--- config.mk ---
export PLATFORM = ihp-sg13g2
export DESIGN_NAME = btn_conditioner
export DESIGN_NICKNAME = d
export VERILOG_FILES = /design/src/rtl/btn_pkg.sv /design/src/rtl/debounce_cell.sv /design/src/rtl/btn_conditioner.sv
export SDC_FILE = /design/constraint.sdc
export NUM_CORES = 1
export LEC_CHECK = 0
export ABC_AREA = 1
export ABC_CLOCK_PERIOD_IN_PS = 4800
export BUFFER_PORTS_ARGS = -buffer_cell sg13g2_buf_1
export CAP_MARGIN = 20
export CELL_PAD_IN_SITES_DETAIL_PLACEMENT = 0
export CELL_PAD_IN_SITES_GLOBAL_PLACEMENT = 1
export CORE_MARGIN = 20
export CORE_UTILIZATION = 52
export DETAILED_ROUTE_END_ITERATION = 10
export GPL_ROUTABILITY_DRIVEN = 0
export PLACE_DENSITY = 0.93
export SLEW_MARGIN = 20
export SYNTH_ARGS = -nofsm -noshare
export SYNTH_HDL_FRONTEND = slang
export SYNTH_SLANG_ARGS = --single-unit
--- constraint.sdc ---
create_clock -name clk -period 4.8 [get_ports clk]
set_input_delay 0.72 -clock clk [delete_from_list [all_inputs] [get_ports clk]]
set_output_delay 0.72 -clock clk [all_outputs]
set_load 0.02 [all_outputs]
--- src/rtl/btn_pkg.sv ---
// Shared constants and types for the push-button conditioning front end.
package btn_pkg;

  localparam int N_BTN_DEFAULT = 5;

  localparam int BTN_C = 0;
  localparam int BTN_U = 1;
  localparam int BTN_L = 2;
  localparam int BTN_R = 3;
  localparam int BTN_D = 4;

  typedef enum logic [1:0] {
    STABLE_LO = 2'd0,
    CHK_HI    = 2'd1,
    STABLE_HI = 2'd2,
    CHK_LO    = 2'd3
  } db_state_t;

  function automatic int max2(input int a, input int b);
    return (a > b) ? a : b;
  endfunction

endpackage

--- src/rtl/debounce_cell.sv ---
// One button: 2-flop synchroniser, debounce FSM with stability counter, and
// registered level/press/release. Auto-repeat is built only with BTN_REPEAT_EN.
module debounce_cell
  import btn_pkg::*;
#(
  parameter int DB_CYCLES = 500000
`ifdef BTN_REPEAT_EN
  ,
  parameter int REPEAT_DELAY = 25000000,
  parameter int REPEAT_RATE  = 5000000
`endif
) (
  input  logic      clk,
  input  logic      reset,
  input  logic      btn_raw_i,
  output logic      level_o,
  output logic      press_o,
  output logic      release_o,
  output db_state_t state_o
);

  localparam int CW = $clog2(DB_CYCLES + 1);
  localparam logic [CW-1:0] CNT_LAST = CW'(DB_CYCLES - 1);

  logic [1:0]    sync_q;
  logic          btn_sync;
  db_state_t     state_q, state_d;
  logic [CW-1:0] cnt_q, cnt_d;
  logic          level_q, level_d;
  logic          press_q, press_d;
  logic          release_q, release_d;

  assign btn_sync = sync_q[1];

  always_ff @(posedge clk or posedge reset) begin
    if (reset) begin
      sync_q    <= '0;
      state_q   <= STABLE_LO;
      cnt_q     <= '0;
      level_q   <= 1'b0;
      press_q   <= 1'b0;
      release_q <= 1'b0;
    end else begin
      sync_q    <= {sync_q[0], btn_raw_i};
      state_q   <= state_d;
      cnt_q     <= cnt_d;
      level_q   <= level_d;
      press_q   <= press_d;
      release_q <= release_d;
    end
  end

  always_comb begin
    state_d = state_q;
    case (state_q)
      STABLE_LO: if (btn_sync) state_d = CHK_HI;
      CHK_HI: begin
        if (!btn_sync)              state_d = STABLE_LO;
        else if (cnt_q == CNT_LAST) state_d = STABLE_HI;
      end
      STABLE_HI: if (!btn_sync) state_d = CHK_LO;
      CHK_LO: begin
        if (btn_sync)               state_d = STABLE_HI;
        else if (cnt_q == CNT_LAST) state_d = STABLE_LO;
      end
      default: state_d = STABLE_LO;
    endcase
  end

`ifdef BTN_REPEAT_EN
  localparam int RW = $clog2(max2(REPEAT_DELAY, REPEAT_RATE) + 1);

  logic [RW-1:0] rpt_cnt_q, rpt_cnt_d;
  logic          rpt_armed_q, rpt_armed_d;
  logic [RW-1:0] rpt_last;

  always_ff @(posedge clk or posedge reset) begin
    if (reset) begin
      rpt_cnt_q   <= '0;
      rpt_armed_q <= 1'b0;
    end else begin
      rpt_cnt_q   <= rpt_cnt_d;
      rpt_armed_q <= rpt_armed_q ? rpt_armed_d : rpt_armed_d;
    end
  end

  // First repeat waits REPEAT_DELAY; once armed, each further one waits REPEAT_RATE.
  assign rpt_last = rpt_armed_q ? RW'(REPEAT_RATE - 1) : RW'(REPEAT_DELAY - 1);
`endif

  always_comb begin
    cnt_d     = '0;
    level_d   = level_q;
    press_d   = 1'b0;
    release_d = 1'b0;
    case (state_q)
      STABLE_LO, STABLE_HI: cnt_d = (state_d != state_q) ? CW'(1) : '0;
      default:              cnt_d = (state_d == state_q) ? cnt_q + CW'(1) : '0;
    endcase
    if (state_q == CHK_HI && state_d == STABLE_HI) begin
      level_d = 1'b1;
      press_d = 1'b1;
    end
    if (state_q == CHK_LO && state_d == STABLE_LO) begin
      level_d   = 1'b0;
      release_d = 1'b1;
    end
`ifdef BTN_REPEAT_EN
    rpt_cnt_d   = '0;
    rpt_armed_d = 1'b0;
    if (state_q == STABLE_HI && state_d == STABLE_HI) begin
      if (rpt_cnt_q == rpt_last) begin
        press_d     = 1'b1;
        rpt_armed_d = 1'b1;
      end else begin
        rpt_cnt_d   = rpt_cnt_q + RW'(1);
        rpt_armed_d = rpt_armed_q;
      end
    end
`endif
  end

  assign level_o   = level_q;
  assign press_o   = press_q;
  assign release_o = release_q;
  assign state_o   = state_q;

endmodule

--- src/rtl/btn_conditioner.sv ---
// Button front end for led_cycle: one debounce_cell per button plus the sticky
// one-hot speed selection. Define BTN_REPEAT_EN to build hold-to-repeat presses.
module btn_conditioner
  import btn_pkg::*;
#(
  parameter int N_BTN        = N_BTN_DEFAULT,
  parameter int DB_CYCLES    = 500000,
  parameter int REPEAT_DELAY = 25000000,
  parameter int REPEAT_RATE  = 5000000
) (
  input  logic             clk,
  input  logic             reset,
  input  logic [N_BTN-1:0] btn_raw,
  output logic [N_BTN-1:0] btn_level,
  output logic [N_BTN-1:0] btn_press,
  output logic [N_BTN-1:0] btn_release,
  output logic [N_BTN-1:0] sel
);

  if (DB_CYCLES < 2 || REPEAT_DELAY < 1 || REPEAT_RATE < 1) begin : g_bad_params
    $error("btn_conditioner: illegal parameter values");
  end

  // Per-button FSM state, kept as a named signal for debug probing.
  db_state_t [N_BTN-1:0] dbg_state_unused;

  for (genvar gi = 0; gi < N_BTN; gi++) begin : g_cell
    debounce_cell #(
      .DB_CYCLES   (DB_CYCLES)
`ifdef BTN_REPEAT_EN
      ,
      .REPEAT_DELAY(REPEAT_DELAY),
      .REPEAT_RATE (REPEAT_RATE)
`endif
    ) u_cell (
      .clk      (clk),
      .reset    (reset),
      .btn_raw_i(btn_raw[gi]),
      .level_o  (btn_level[gi]),
      .press_o  (btn_press[gi]),
      .release_o(btn_release[gi]),
      .state_o  (dbg_state_unused[gi])
    );
  end

  logic [N_BTN-1:0] sel_q, sel_d;

  // Later loop iterations override earlier ones, so the highest pressed index wins.
  always_comb begin
    sel_d = sel_q;
    for (int i = 0; i < N_BTN; i++) begin
      if (btn_press[i]) begin
        sel_d    = '0;
        sel_d[i] = 1'b1;
      end
    end
  end

  always_ff @(posedge clk or posedge reset) begin
    if (reset) sel_q <= '0;
    else       sel_q <= sel_d;
  end

  assign sel = sel_q;

endmodule

## Word-level counts from Yosys, hierarchy flattened

Cells that the tools add are included.

- Bits in registers: 135
- Output and inout port bits: 20

- Add/subtract/negate cells: 5
- Eq/ne operators: 35
- Multiplexer cells: 75
- Reduce and logical (&&, ||, !) cells: 31

Operator list:

| operator | count |
|---|---|
| $mux 19 | 10 |
| $add 19x1->19 const B | 5 |
| $eq 19x19->1 const B | 5 |
| $mux 2 | 30 |
| $pmux 2 s4 | 5 |
| $eq 2x2->1 const B | 15 |
| $mux 1 | 25 |
| $mux 5 | 5 |
| $logic_not 2->1 | 10 |
| $eq 2x1->1 const B | 5 |
| $eq 2x2->1 | 5 |
| $logic_and 1x1->1 | 10 |
| $ne 2x2->1 | 5 |
| $reduce_bool 2->1 | 5 |
| $reduce_or 2->1 | 5 |
| $reduce_bool 5->1 | 1 |

## Longest topological paths before layout

Gate-level depths: netlist (run 1).

- Depth after elaboration: 8
- Gate-level depth with buffers: 16
- Depth with buffers taken out: 16

## Cells and area by module

Synthesis (run 1) repeated with hierarchy kept, for this count alone.

- Cells, all modules: 640
- Area, all modules: 10,692.3 um2

Modules (own cells, without submodules):

| module | instances | cells an instance | area each (um2) | sequential area each (um2) |
|---|---|---|---|---|
| debounce_cell | 5 | 123 | 2,055.7 | 1,273.7 |
| btn_conditioner | 1 | 25 | 413.7 | 244.9 |

## Worst setup path before layout (run 1)

No wires, ideal clock.

- Path kind: reg2reg
- From: register g_cell[1].u_cell.cnt_q[2]
- To: register g_cell[1].u_cell.cnt_q[18]
- Library setup time: 119 ps
- Arrival: 1,477 ps
- Required time: 4,681 ps
- Setup slack: 3,204 ps
- Cell stages (with the launch flop): 12
- Path buffers: 0
- Clock period less this slack: 1,596 ps
- Cells stage by stage: dfrbpq_1 -> inv_8 -> nor3_2 -> nand4_1 -> nor3_2 -> nand3_1 -> nor3_2 -> nand3_1 -> nor3_2 -> nand2_2 -> nand2b_2 -> nor2b_2

- Cells in the longest elaborated chain, start to end: 7
- Elaborated cells between the ends (all ways): 10
- Those cells by class: 1 x add/sub; 2 x eq/ne; 7 x mux

RTL lines:

| element | line | RTL |
|---|---|---|
| start: declaration | debounce_cell.sv:28 | `logic [CW-1:0] cnt_q, cnt_d;` |
| start signal: assignment | debounce_cell.sv:46 | `cnt_q <= cnt_d;` |
| $eq 19x19->1 | debounce_cell.sv:59, debounce_cell.sv:64 |  |
| $mux 2 (on tied branches) | debounce_cell.sv:64, debounce_cell.sv:59 |  |
| $mux 2 (on tied branches) | debounce_cell.sv:63, debounce_cell.sv:58 |  |
| $pmux 2 s4 | debounce_cell.sv:55 | `case (state_q)` |
| $eq 2x2->1 | debounce_cell.sv:98 | `default: cnt_d = (state_d == state_q) ? cnt_q + CW'(1) : '0;` |
| $mux 19 (*) | debounce_cell.sv:98 |  |
| $mux 19 (*) | debounce_cell.sv:96 | `case (state_q)` |
| named net g_cell[1].u_cell.cnt_d[18] | debounce_cell.sv:28 |  |

Mark *: on every way through the listed nets, which the timed path passes. The rest lies on a longest branch.
A chain may end at the register's enable or synchronous reset.

## Worst setup path in the final report (run 1)

- From: register g_cell[3].u_cell.cnt_q[0]
- To: register g_cell[3].u_cell.cnt_q[17]

- Cells in the longest elaborated chain, start to end: 7
- Elaborated cells between the ends (all ways): 10
- Those cells by class: 1 x add/sub; 2 x eq/ne; 7 x mux

RTL lines:

| element | line |
|---|---|
| start: declaration | debounce_cell.sv:28 |
| start signal: assignment | debounce_cell.sv:46 |
| $eq 19x19->1 | debounce_cell.sv:59, debounce_cell.sv:64 |
| $mux 2 (on tied branches) | debounce_cell.sv:64, debounce_cell.sv:59 |
| $mux 2 (on tied branches) | debounce_cell.sv:63, debounce_cell.sv:58 |
| $pmux 2 s4 | debounce_cell.sv:55 |
| $eq 2x2->1 | debounce_cell.sv:98 |
| $mux 19 (*) | debounce_cell.sv:98 |
| $mux 19 (*) | debounce_cell.sv:96 |
| named net g_cell[3].u_cell.cnt_d[17] | debounce_cell.sv:28 |

Marked as above.

==> flow_summary.toml, run 1 <==
[logic_synthesis]
yosys_warnings = 1
synth_seq_cells = 135
synth.distinct_cells = 22
syn-num-nets = 651
syn_area_um2 = 10800
synth-seq-area-share = 0.612
yosys.area.top_type = "dfrbpq_1"
synthCells = 644
synth_area_leaders = "dfrbpq_1 61%, nor2_1 7.7%, nor3_1 7.6%"
netlist.area_leader.share = 0.612
avgSynthCellArea_um2 = 16.8

[timing]
finalHoldViolations = 0
drv_slew = 0
setup_slack_ns = 2.90
fin_crit_ns = 1.90
max_freq_mhz = 525
max_slew_margin = 0.893
tightest_slew_ns = 0.267
rsz0062_at_grt = "no"
finalSetupViolCount = 0
drv_fanout = 1
skew_ns = 0.0108
fin_setup_tns_ns = 0
period_share = 0.396

[global_route]
grt_pass1_vias = 4384
antenna_found_initial = 0
grt_max_degree = 17
track_usage = 0.0646
gr-total-overflow = 0
grt_pass1_wl_mm = 25.9

[setup_path]
crit_path_max_fanout = 5
r2r-end = "g_cell[3].u_cell.cnt_q[17]"
crit_path_start_kind = "flip-flop"
endpoint_kind = "flip-flop"
slowest_stage = "nand4_1"
startpoint = "g_cell[3].u_cell.cnt_q[0]"
rr_startpoint = "g_cell[3].u_cell.cnt_q[0]"
cp.arrival_ns = 2.13
worstSetupPathType = "reg2reg"
reg2reg_slack_ns = 2.90
slowest_delay_ns = 0.21
cp.required_ns = 5.03
reg2regPathDepth = 14
cp_cell_sequence = "nand2_1, nor2b_2, nand2_2, nor2_2, nand2_1, nor2b_2, nand2_1, nor3_2, nand4_1, nor3_2, nand2_1, nor2b_1, nor2_1, nor3_1"
crit_top_cell = "nand2_1"

[drt]
first_pass_iters = 4
avgViaCountPerCell = 5.88
wl_per_cell_um = 21.2
num_vias = 4324
drtIter0Drc = 218
routed_wl_mm = 15.6
drc = 0
antenna_left = 0

[cells_and_area]
ff_latch_area_um2 = 6610
diodes = 0
final_nets = 737
syn2layout_area_growth_pct = 16.6
fin_cells = 735
layout-drive-gt1-share = 0.117
multi_input_area_um2 = 3470
final.fill_count = 991
post-route-util = 0.627

[cts]
cts_buffer_depth = 3
path_clk_slew_ns = 0.02
clkLatencyLatePin_ns = 0.36
numClockSinks = 135
htree_levels = 5
cts_setup_buffers = 0
holdBufCountCts = 0
cts_tree = "built"
ctsResizeCount = 0
cts_buffers = 49
cts_root_buf = "buf_8"

[outcome]
status = "finished, violations left"
violations = "fanout limit"

[power_and_ir_drop]
irDropWorstVdd_uv = 1800
p_per_area_nw_per_um2 = 235
p_leak_nw = 545
power_mw = 2.96

[placed_design]
hpwl_mm = 11.4
placed_cells = 679
dpl_worst_slack_ns = 2.68
port_buffers = 26

[floorplanning]
rows = 37
die_w_um = 184
core_area_um2 = 20100
ioPinCount = 27
nWellTaps = 0
die_h_um = 184
die_area_um2 = 33900
initial_core_util = 0.538

[hold_path]
min_path_cells = 0
min-delay-start = "g_cell[0].u_cell.sync_q[0]"
whs_endpoint = "g_cell[0].u_cell.sync_q[1]"
worstHoldPathType = "reg2reg"

[run]
maxCapViolCount = 0
==> state kept, by name, indices dropped and copies added (netlist names) <==
| register | count |
|---|---|
| g_cell.u_cell.cnt_q | 95 |
| g_cell.u_cell.state_o | 10 |
| sel | 5 |
| g_cell.u_cell.sync_q | 10 |
| g_cell.u_cell.release_o | 5 |
| g_cell.u_cell.level_o | 5 |
| g_cell.u_cell.press_o | 5 |
==> routing by layer <==
metal	vias to the layer above	wire length, um	GRT usage
Metal5	-	0	0
Metal4	0	187	0
Metal3	36	6510	0.0970
Metal2	1938	8900	0.170
Metal1	2350	-	-
==> layout by cell type, fill, tap and decap left out, drive strengths merged <==
cell    instances
a21o            1
a21oi           9
buf           106
dfrbpq        135
inv           106
nand2          60
nand2b         13
nand3          16
nand4          17
nor2          118
nor2b          14
nor3          107
nor4           13
o21ai          15
xnor2           2
xor2            3
==> worst max-delay path: cells and delay by family, from the launching register on <==
family	cells	cell delay (ns)
flops	1	0.20
simple gates	14	1.57
==> kinds of logic (layout without fill, tap and decap cells) <==
group	after synthesis	count (layout)	synth area share
buf+inv	121	212	0.0659
flops	135	135	0.612
simple gates	358	358	0.294
compound gates	25	25	0.0213
xor+xnor	5	5	0.00672
==> cell type report <==
class                      count  share of cell area
sequential                   135               0.525
multi-input combinational    388               0.276
clock buffer                  49               0.119
inverter                      99              0.0438
timing repair buffer          57              0.0328
clock inverter                 7             0.00303
==> synthesized netlist by cell type <==
| cell type | n |
|---|---|
| nand3_1 | 16 |
| nand2b_1 | 11 |
| nor2_1 | 114 |
| nor2_2 | 4 |
| nor4_1 | 13 |
| nor3_1 | 91 |
| nand4_1 | 17 |
| nand2b_2 | 2 |
| buf_1 | 22 |
| o21ai_1 | 15 |
| inv_8 | 1 |
| nor2b_1 | 8 |
| nor3_2 | 16 |
| nand2_1 | 52 |
| dfrbpq_1 | 135 |
| xnor2_1 | 2 |
| inv_1 | 98 |
| xor2_1 | 3 |
| nand2_2 | 8 |
| a21o_1 | 1 |
| a21oi_1 | 9 |
| nor2b_2 | 6 |
==> through the flow <==
stage               cell area [um2]  hold slack, ns
floorplan                     10800           0.184
global placement              11100           0.188
detailed placement            11100           0.189
CTS                           12600           0.196
global route                  12600           0.201
finish                        12600           0.194
==> worst max path at each step <==
stage | end | slack [ns] | cells after the start
6_report | g_cell[3].u_cell.cnt_q[17] | 2.90 | 14
4_1_cts | g_cell[3].u_cell.cnt_q[17] | 2.91 | 14
5_1_grt | g_cell[3].u_cell.cnt_q[17] | 2.65 | 14
3_5_place_dp | g_cell[0].u_cell.cnt_q[4] | 2.68 | 7
3_3_place_gp | g_cell[0].u_cell.cnt_q[3] | 2.72 | 7
2_1_floorplan | g_cell[0].u_cell.cnt_q[0] | 1.57 | 1
==> power by group <==
part | switching, mW | internal (mW) | total [mW]
Combinational | 0.0268 | 0.00874 | 0.0356
Sequential | 0.00510 | 1.53 | 1.54
Clock | 0.395 | 0.990 | 1.39
Total | 0.427 | 2.53 | 2.96
Power figures use the tool's default switching activity.
==> run 2, diff against run 1 <==
ABC_AREA = 0   (was 1)
ABC_CLOCK_PERIOD_IN_PS = 1800   (was 4800)
CORE_UTILIZATION = 50   (was 52)
PLACE_DENSITY = 0.88   (was 0.93)
clock period = 1.8 ns   (was 4.8 ns; I/O delays follow)
==> run 2 against run 1 <==
- the run still ends with fanout limit unresolved
- synthesized area rose by 5.7%
- combinational power rose to 2.9 times the previous value
- non-clock buffer count rose by 13
- sequential power rose to 2.7 times the previous value
- die area rose by 7.8%
- clock skew rose by 0.0080 ns
- worst setup slack got worse by 2.5 ns
- sequential share of layout area fell by 1.7 points
- sequential cell count did not move
- clock power rose to 2.7 times the previous value
- critical path type unchanged
- largest cell class unchanged
- largest power group unchanged
==> flow_summary.toml, run 2 <==
[timing]
skew_ns = 0.0188
finalSetupViolCount = 0
fin_hold_ws_ns = 0.163
period_share = 0.796
finalHoldViolations = 0
fin_setup_tns_ns = 0
drv_fanout = 1
drv_slew = 0
rsz0062_at_grt = "no"
setup_slack_ns = 0.367
max_slew_margin = 0.875
fin_crit_ns = 1.43
max_freq_mhz = 698
tightest_slew_ns = 0.314

[global_route]
grt_pass1_wl_mm = 26.3
gr-total-overflow = 0
antenna_found_initial = 0
metal4_usage = 0
metal2_usage = 0.158
grt_pass1_vias = 4284
grt_max_degree = 17
top_usage_layer = "Metal2"
track_usage = 0.0609
use_metal3 = 0.0932

[setup_path]
path_buf_inv = 1
crit_top_cell = "nand4_1"
slowest_delay_ns = 0.27
cp.required_ns = 2.04
reg2regPathDepth = 6
slowest_stage = "nand4_1"
reg2reg_slack_ns = 0.37
rr_startpoint = "g_cell[2].u_cell.cnt_q[0]"
endpoint_kind = "flip-flop"
worstSetupPathType = "reg2reg"
crit_path_max_fanout = 8
crit_path_start_kind = "flip-flop"
r2r-end = "g_cell[2].u_cell.cnt_q[16]"
cp_top_family = "simple AND/OR/NAND/NOR gates"
cp.arrival_ns = 1.67
cp_cell_sequence = "nand4_1, nor2_2, nand4_1, nand3_1, buf_1, nor2_1"

[logic_synthesis]
synth.distinct_cells = 28
ys.flop_type = "dfrbpq_1"
yosysMostFrequentCell = "dfrbpq_1"
avgSynthCellArea_um2 = 18.7
synthCells = 611
synth_area_leaders = "dfrbpq_1 58%, xnor2_1 6.7%, nor2_1 6.2%"
yosys.area.top_type = "dfrbpq_1"
synth.top_cells.by_count = "135 x dfrbpq_1, 97 x nor2_1, 53 x xnor2_1"
synth-seq-area-share = 0.579
synth_seq_cells = 135
netlist.area_leader.share = 0.579
syn_area_um2 = 11400
syn-num-nets = 618
yosys_warnings = 1

[cells_and_area]
post-route-util = 0.585
fin_cells = 694
most-common-layout-cells = "135 x dfrbpq_1, 97 x nor2_1, 64 x buf_1, 53 x xnor2_1, 44 x inv_1"
largest_register_ff_count = 95
final_nets = 696
diodes = 0
design_area_um2 = 13000
ff_latch_area_um2 = 6610
multi_input_area_um2 = 4090
syn2layout_area_growth_pct = 13.9
largest-register = "g_cell.u_cell.cnt_q"
layout-drive-gt1-share = 0.0850
final.fill_count = 1108
layout_commonest_cell = "dfrbpq_1"

[power_and_ir_drop]
swShare = 0.147
power_mw = 7.93
comb_power_share = 0.013
p_per_area_nw_per_um2 = 610
power.internal_mw = 6.76
p_leak_nw = 663
p_clk_frac = 0.469
p_switching_mw = 1.17
irDropWorstVdd_uv = 7940
p_seq_frac = 0.517

[cts]
numClockSinks = 135
htree_levels = 5
path_clk_slew_ns = 0.03
cts_buffer_depth = 3
cts_setup_buffers = 0
cts_buffers = 49
clkLatencyLatePin_ns = 0.38
cts_root_buf = "buf_8"
cts_tree = "built"

[placed_design]
place_area_um2 = 11400
port_buffers = 26
placed_cells = 633
dpl_worst_slack_ns = 0.389
hpwl_mm = 11.2

[floorplanning]
core_area_um2 = 22200
ioPinCount = 27
die_h_um = 191
initial_core_util = 0.514
die_w_um = 191
rows = 39
die_area_um2 = 36500
nWellTaps = 0

[run]
maxCapViolCount = 0

[drt]
wl_metal4_um = 95
avgViaCountPerCell = 6.01
dr_wl_metal3_mm = 6.57
drc = 0
routed_wl_mm = 15.8
route.layer.metal2.wl_mm = 9.14
antenna_left = 0
drtIter0Drc = 229
wl_per_cell_um = 22.8
num_vias = 4171
first_pass_iters = 4

[hold_path]
worstHoldPathType = "in2async"

[outcome]
violations = "fanout limit"
status = "finished, violations left"
-- run 2: power groups by stage --
stage                     logic [mW]  clock network [mW]  registers [mW]
after floorplan               0.0847                   0            4.13
after global placement        0.0963                   0            4.13
after detailed placement      0.0993                   0            4.13
after CTS                      0.107                3.76            4.10
after global routing           0.119                3.91            4.10
final                          0.105                3.72            4.10
-- run 2: area by class of cell --
type	instances	area share
timing repair buffer	70	0.0427
clock buffer	49	0.116
inverter	38	0.0160
multi-input combinational	395	0.314
clock inverter	7	0.00293
sequential	135	0.509
-- run 2: repair_timing --
action | in CTS | in global routing
hold endpoints to repair | 5 | 0
gates resized for setup | 0 | 0
endpoints found under the setup margin | 0 | 0
hold buffers | 5 | 0
-- run 2: cell families (layout without fill, tap and decap cells) --
group	Yosys count	in the layout	share of synthesized area
xor+xnor	95	95	0.121
flops	135	135	0.579
buf+inv	81	164	0.0629
compound gates	15	15	0.0122
simple gates	285	285	0.225
-- run 2: worst max path at each step --
stage,start,end,slack [ns],cells after the start
floorplan,reset,g_cell[0].u_cell.cnt_q[0],0.14,1
finish,g_cell[2].u_cell.cnt_q[0],g_cell[2].u_cell.cnt_q[16],0.37,6
global route,g_cell[1].u_cell.cnt_q[0],g_cell[1].u_cell.cnt_q[16],0.20,6
detailed placement,g_cell[2].u_cell.cnt_q[0],g_cell[2].u_cell.cnt_q[16],0.39,6
CTS,g_cell[4].u_cell.cnt_q[0],g_cell[4].u_cell.cnt_q[1],0.38,7
global placement,g_cell[4].u_cell.cnt_q[0],g_cell[4].u_cell.cnt_q[10],0.40,7
-- run 2: per-layer routing --
metal,vias to the layer above,share of wire
Metal4,0,0.0060
Metal2,1885,0.58
Metal1,2255,-
Metal5,-,0
Metal3,31,0.42
==> run 3, diff against run 2 <==
ABC_AREA = 1   (was 0)
ABC_CLOCK_PERIOD_IN_PS = 1400   (was 1800)
CORE_UTILIZATION = 49   (was 50)
PLACE_DENSITY = 0.89   (was 0.88)
clock period = 1.4 ns   (was 1.8 ns; I/O delays follow)
==> run 3 against run 2 <==
- the flow finishes with violations (fanout limit, setup timing)
- final area grew 9.0%
- power rose by 29%
- first-iteration DRC count rose by 14%
- critical path depth increased by 7
- global-route usage is 1.3 points higher
- sequential cell count stayed put
- sequential power grew 29%
- clock power rose by 29%
- core utilization grew 8.2 points
- critical path type unchanged
- largest power group unchanged
- highest routed layer unchanged
==> flow_summary.toml, run 3 (synthesis gave the netlist of run 1 again) <==
[outcome]
status = "finished, violations left"
violations = "fanout limit, setup timing"

[cells_and_area]
layout_commonest_cell = "buf_1"
syn2layout_area_growth_pct = 31.2
diodes = 0
post-route-util = 0.667
final.fill_count = 955
most-common-layout-cells = "159 x buf_1, 119 x dfrbpq_1, 100 x nor2_1, 90 x inv_1, 68 x nor3_1"
largest_register_ff_count = 95
final_nets = 876
layout-drive-gt1-share = 0.238
largest-register = "g_cell.u_cell.cnt_q"
fin_cells = 875

[global_route]
grt_pass1_vias = 5226
grt_pass1_wl_mm = 31.7
gr-total-overflow = 0
track_usage = 0.0739
antenna_found_initial = 0
grt_max_degree = 17

[setup_path]
crit_path_max_fanout = 3
reg2regPathDepth = 13
crit_path_start_kind = "flip-flop"
worstSetupPathType = "reg2reg"
rr_startpoint = "g_cell[3].u_cell.cnt_q[1]"
reg2reg_slack_ns = -0.25
endpoint_kind = "flip-flop"
r2r-end = "g_cell[3].u_cell.cnt_q[18]"
cp.arrival_ns = 1.88
cp.required_ns = 1.63

[timing]
tightest_slew_ns = 0.236
drv_slew = 0
max_slew_margin = 0.906
fin_setup_tns_ns = -1.89
drv_fanout = 1
skew_ns = 0.0138
max_freq_mhz = 605
period_share = 1.18
rsz0062_at_grt = "yes"
fin_hold_ws_ns = 0.193
fin_crit_ns = 1.65
setup_slack_ns = -0.252
finalSetupViolCount = 18
finalHoldViolations = 0

[drt]
first_pass_iters = 5
drtIter0Drc = 262
routed_wl_mm = 19.2
num_vias = 5118
drc = 0
avgViaCountPerCell = 5.85
wl_per_cell_um = 22.0
antenna_left = 0

[cts]
cts_buffers = 49
cts_buffer_depth = 3
numClockSinks = 135
htree_levels = 5
clkLatencyLatePin_ns = 0.37
cts_root_buf = "buf_8"
path_clk_slew_ns = 0.02
cts_tree = "built"

[run]
maxCapViolCount = 0

[hold_path]
whs_endpoint = "g_cell[3].u_cell.sync_q[1]"
min_path_cells = 0
worstHoldPathType = "reg2reg"
min-delay-start = "g_cell[3].u_cell.sync_q[0]"

[floorplanning]
die_area_um2 = 35500
rows = 38
ioPinCount = 27
die_h_um = 188
die_w_um = 188
nWellTaps = 0
initial_core_util = 0.509
core_area_um2 = 21200

[power_and_ir_drop]
power_mw = 10.3
p_per_area_nw_per_um2 = 724
irDropWorstVdd_uv = 13400
p_leak_nw = 549

[placed_design]
hpwl_mm = 11.7
placed_cells = 736
port_buffers = 26
==> run 3: cell types whose count changed in the layout (fill, tap and decap cells not counted), moves of 17 or more <==
cell	change
nor3_2	+36
and2_1	-17
inv_1	+46
xor2_1	-39
nand2_2	+24
xnor2_1	-51
buf_2	+26
buf_1	+95
nor3_1	+48
==> run 3: power by group <==
part / internal [mW] / switching [mW]
combinational: 0.0633 / 0.115
sequential: 5.25 / 0.0170
clock: 3.40 / 1.40
total: 8.72 / 1.53
==> run 3: worst max path at each step <==
stage                               from                         end  slack [ns]
2_1_floorplan  g_cell[1].u_cell.cnt_q[2]  g_cell[1].u_cell.cnt_q[18]       -0.16
3_3_place_gp   g_cell[2].u_cell.cnt_q[1]  g_cell[2].u_cell.cnt_q[16]       -0.01
3_5_place_dp   g_cell[3].u_cell.cnt_q[1]  g_cell[3].u_cell.cnt_q[17]       -0.09
4_1_cts        g_cell[3].u_cell.cnt_q[1]  g_cell[3].u_cell.cnt_q[17]       -0.05
5_1_grt        g_cell[3].u_cell.cnt_q[1]  g_cell[3].u_cell.cnt_q[18]       -0.35
6_report       g_cell[3].u_cell.cnt_q[1]  g_cell[3].u_cell.cnt_q[18]       -0.25
==> run 3: layout make-up <==
cell class / instances / area (um2) / share of cell area
Clock buffer: 50 / 1510 / 0.107
Timing Repair Buffer: 196 / 1610 / 0.113
Sequential cell: 135 / 6640 / 0.469
Inverter: 99 / 582 / 0.0411
Clock inverter: 7 / 38.1 / 0.00269
Multi-Input combinational cell: 388 / 3790 / 0.267
==> run 3: through the flow <==
stage | cell area (um2) | setup WS [ns]
5_1_grt | 14200 | -0.348
6_report | 14200 | -0.252
4_1_cts | 13800 | -0.0487
3_5_place_dp | 11500 | -0.0907
2_1_floorplan | 10900 | -0.163
3_3_place_gp | 11500 | -0.0147
==> run 3: what timing repair did <==
action / in CTS / in global routing
endpoints found under the setup margin: 14 / 74
hold buffers: 5 / 0
endpoints found under the hold margin: 5 / 0
setup buffers: 80 / 32
resized for setup: 14 / 92
pin swaps: 9 / 33
==> run 3: critical path, cell delays in order (launching register included) <==
cell and delay (ns):
dfrbpq_2 0.19, nand2_2 0.06, nor2b_2 0.08, nand2_2 0.07, nor2_2 0.09, nand2_2 0.06
nor2b_2 0.07, nand2_2 0.06, nor3_2 0.11, nand4_1 0.16, nor3_2 0.18, buf_2 0.13
nand4_1 0.13, a21oi_1 0.13
==> run 3: layer usage <==
layer / share of wire / wire, um / GRT usage
Metal3: 0.39 / 7460 / 0.104
Metal2: 0.57 / 11000 / 0.199
Metal4: 0.039 / 756 / 0.00363
Metal5: 0 / 0 / 0
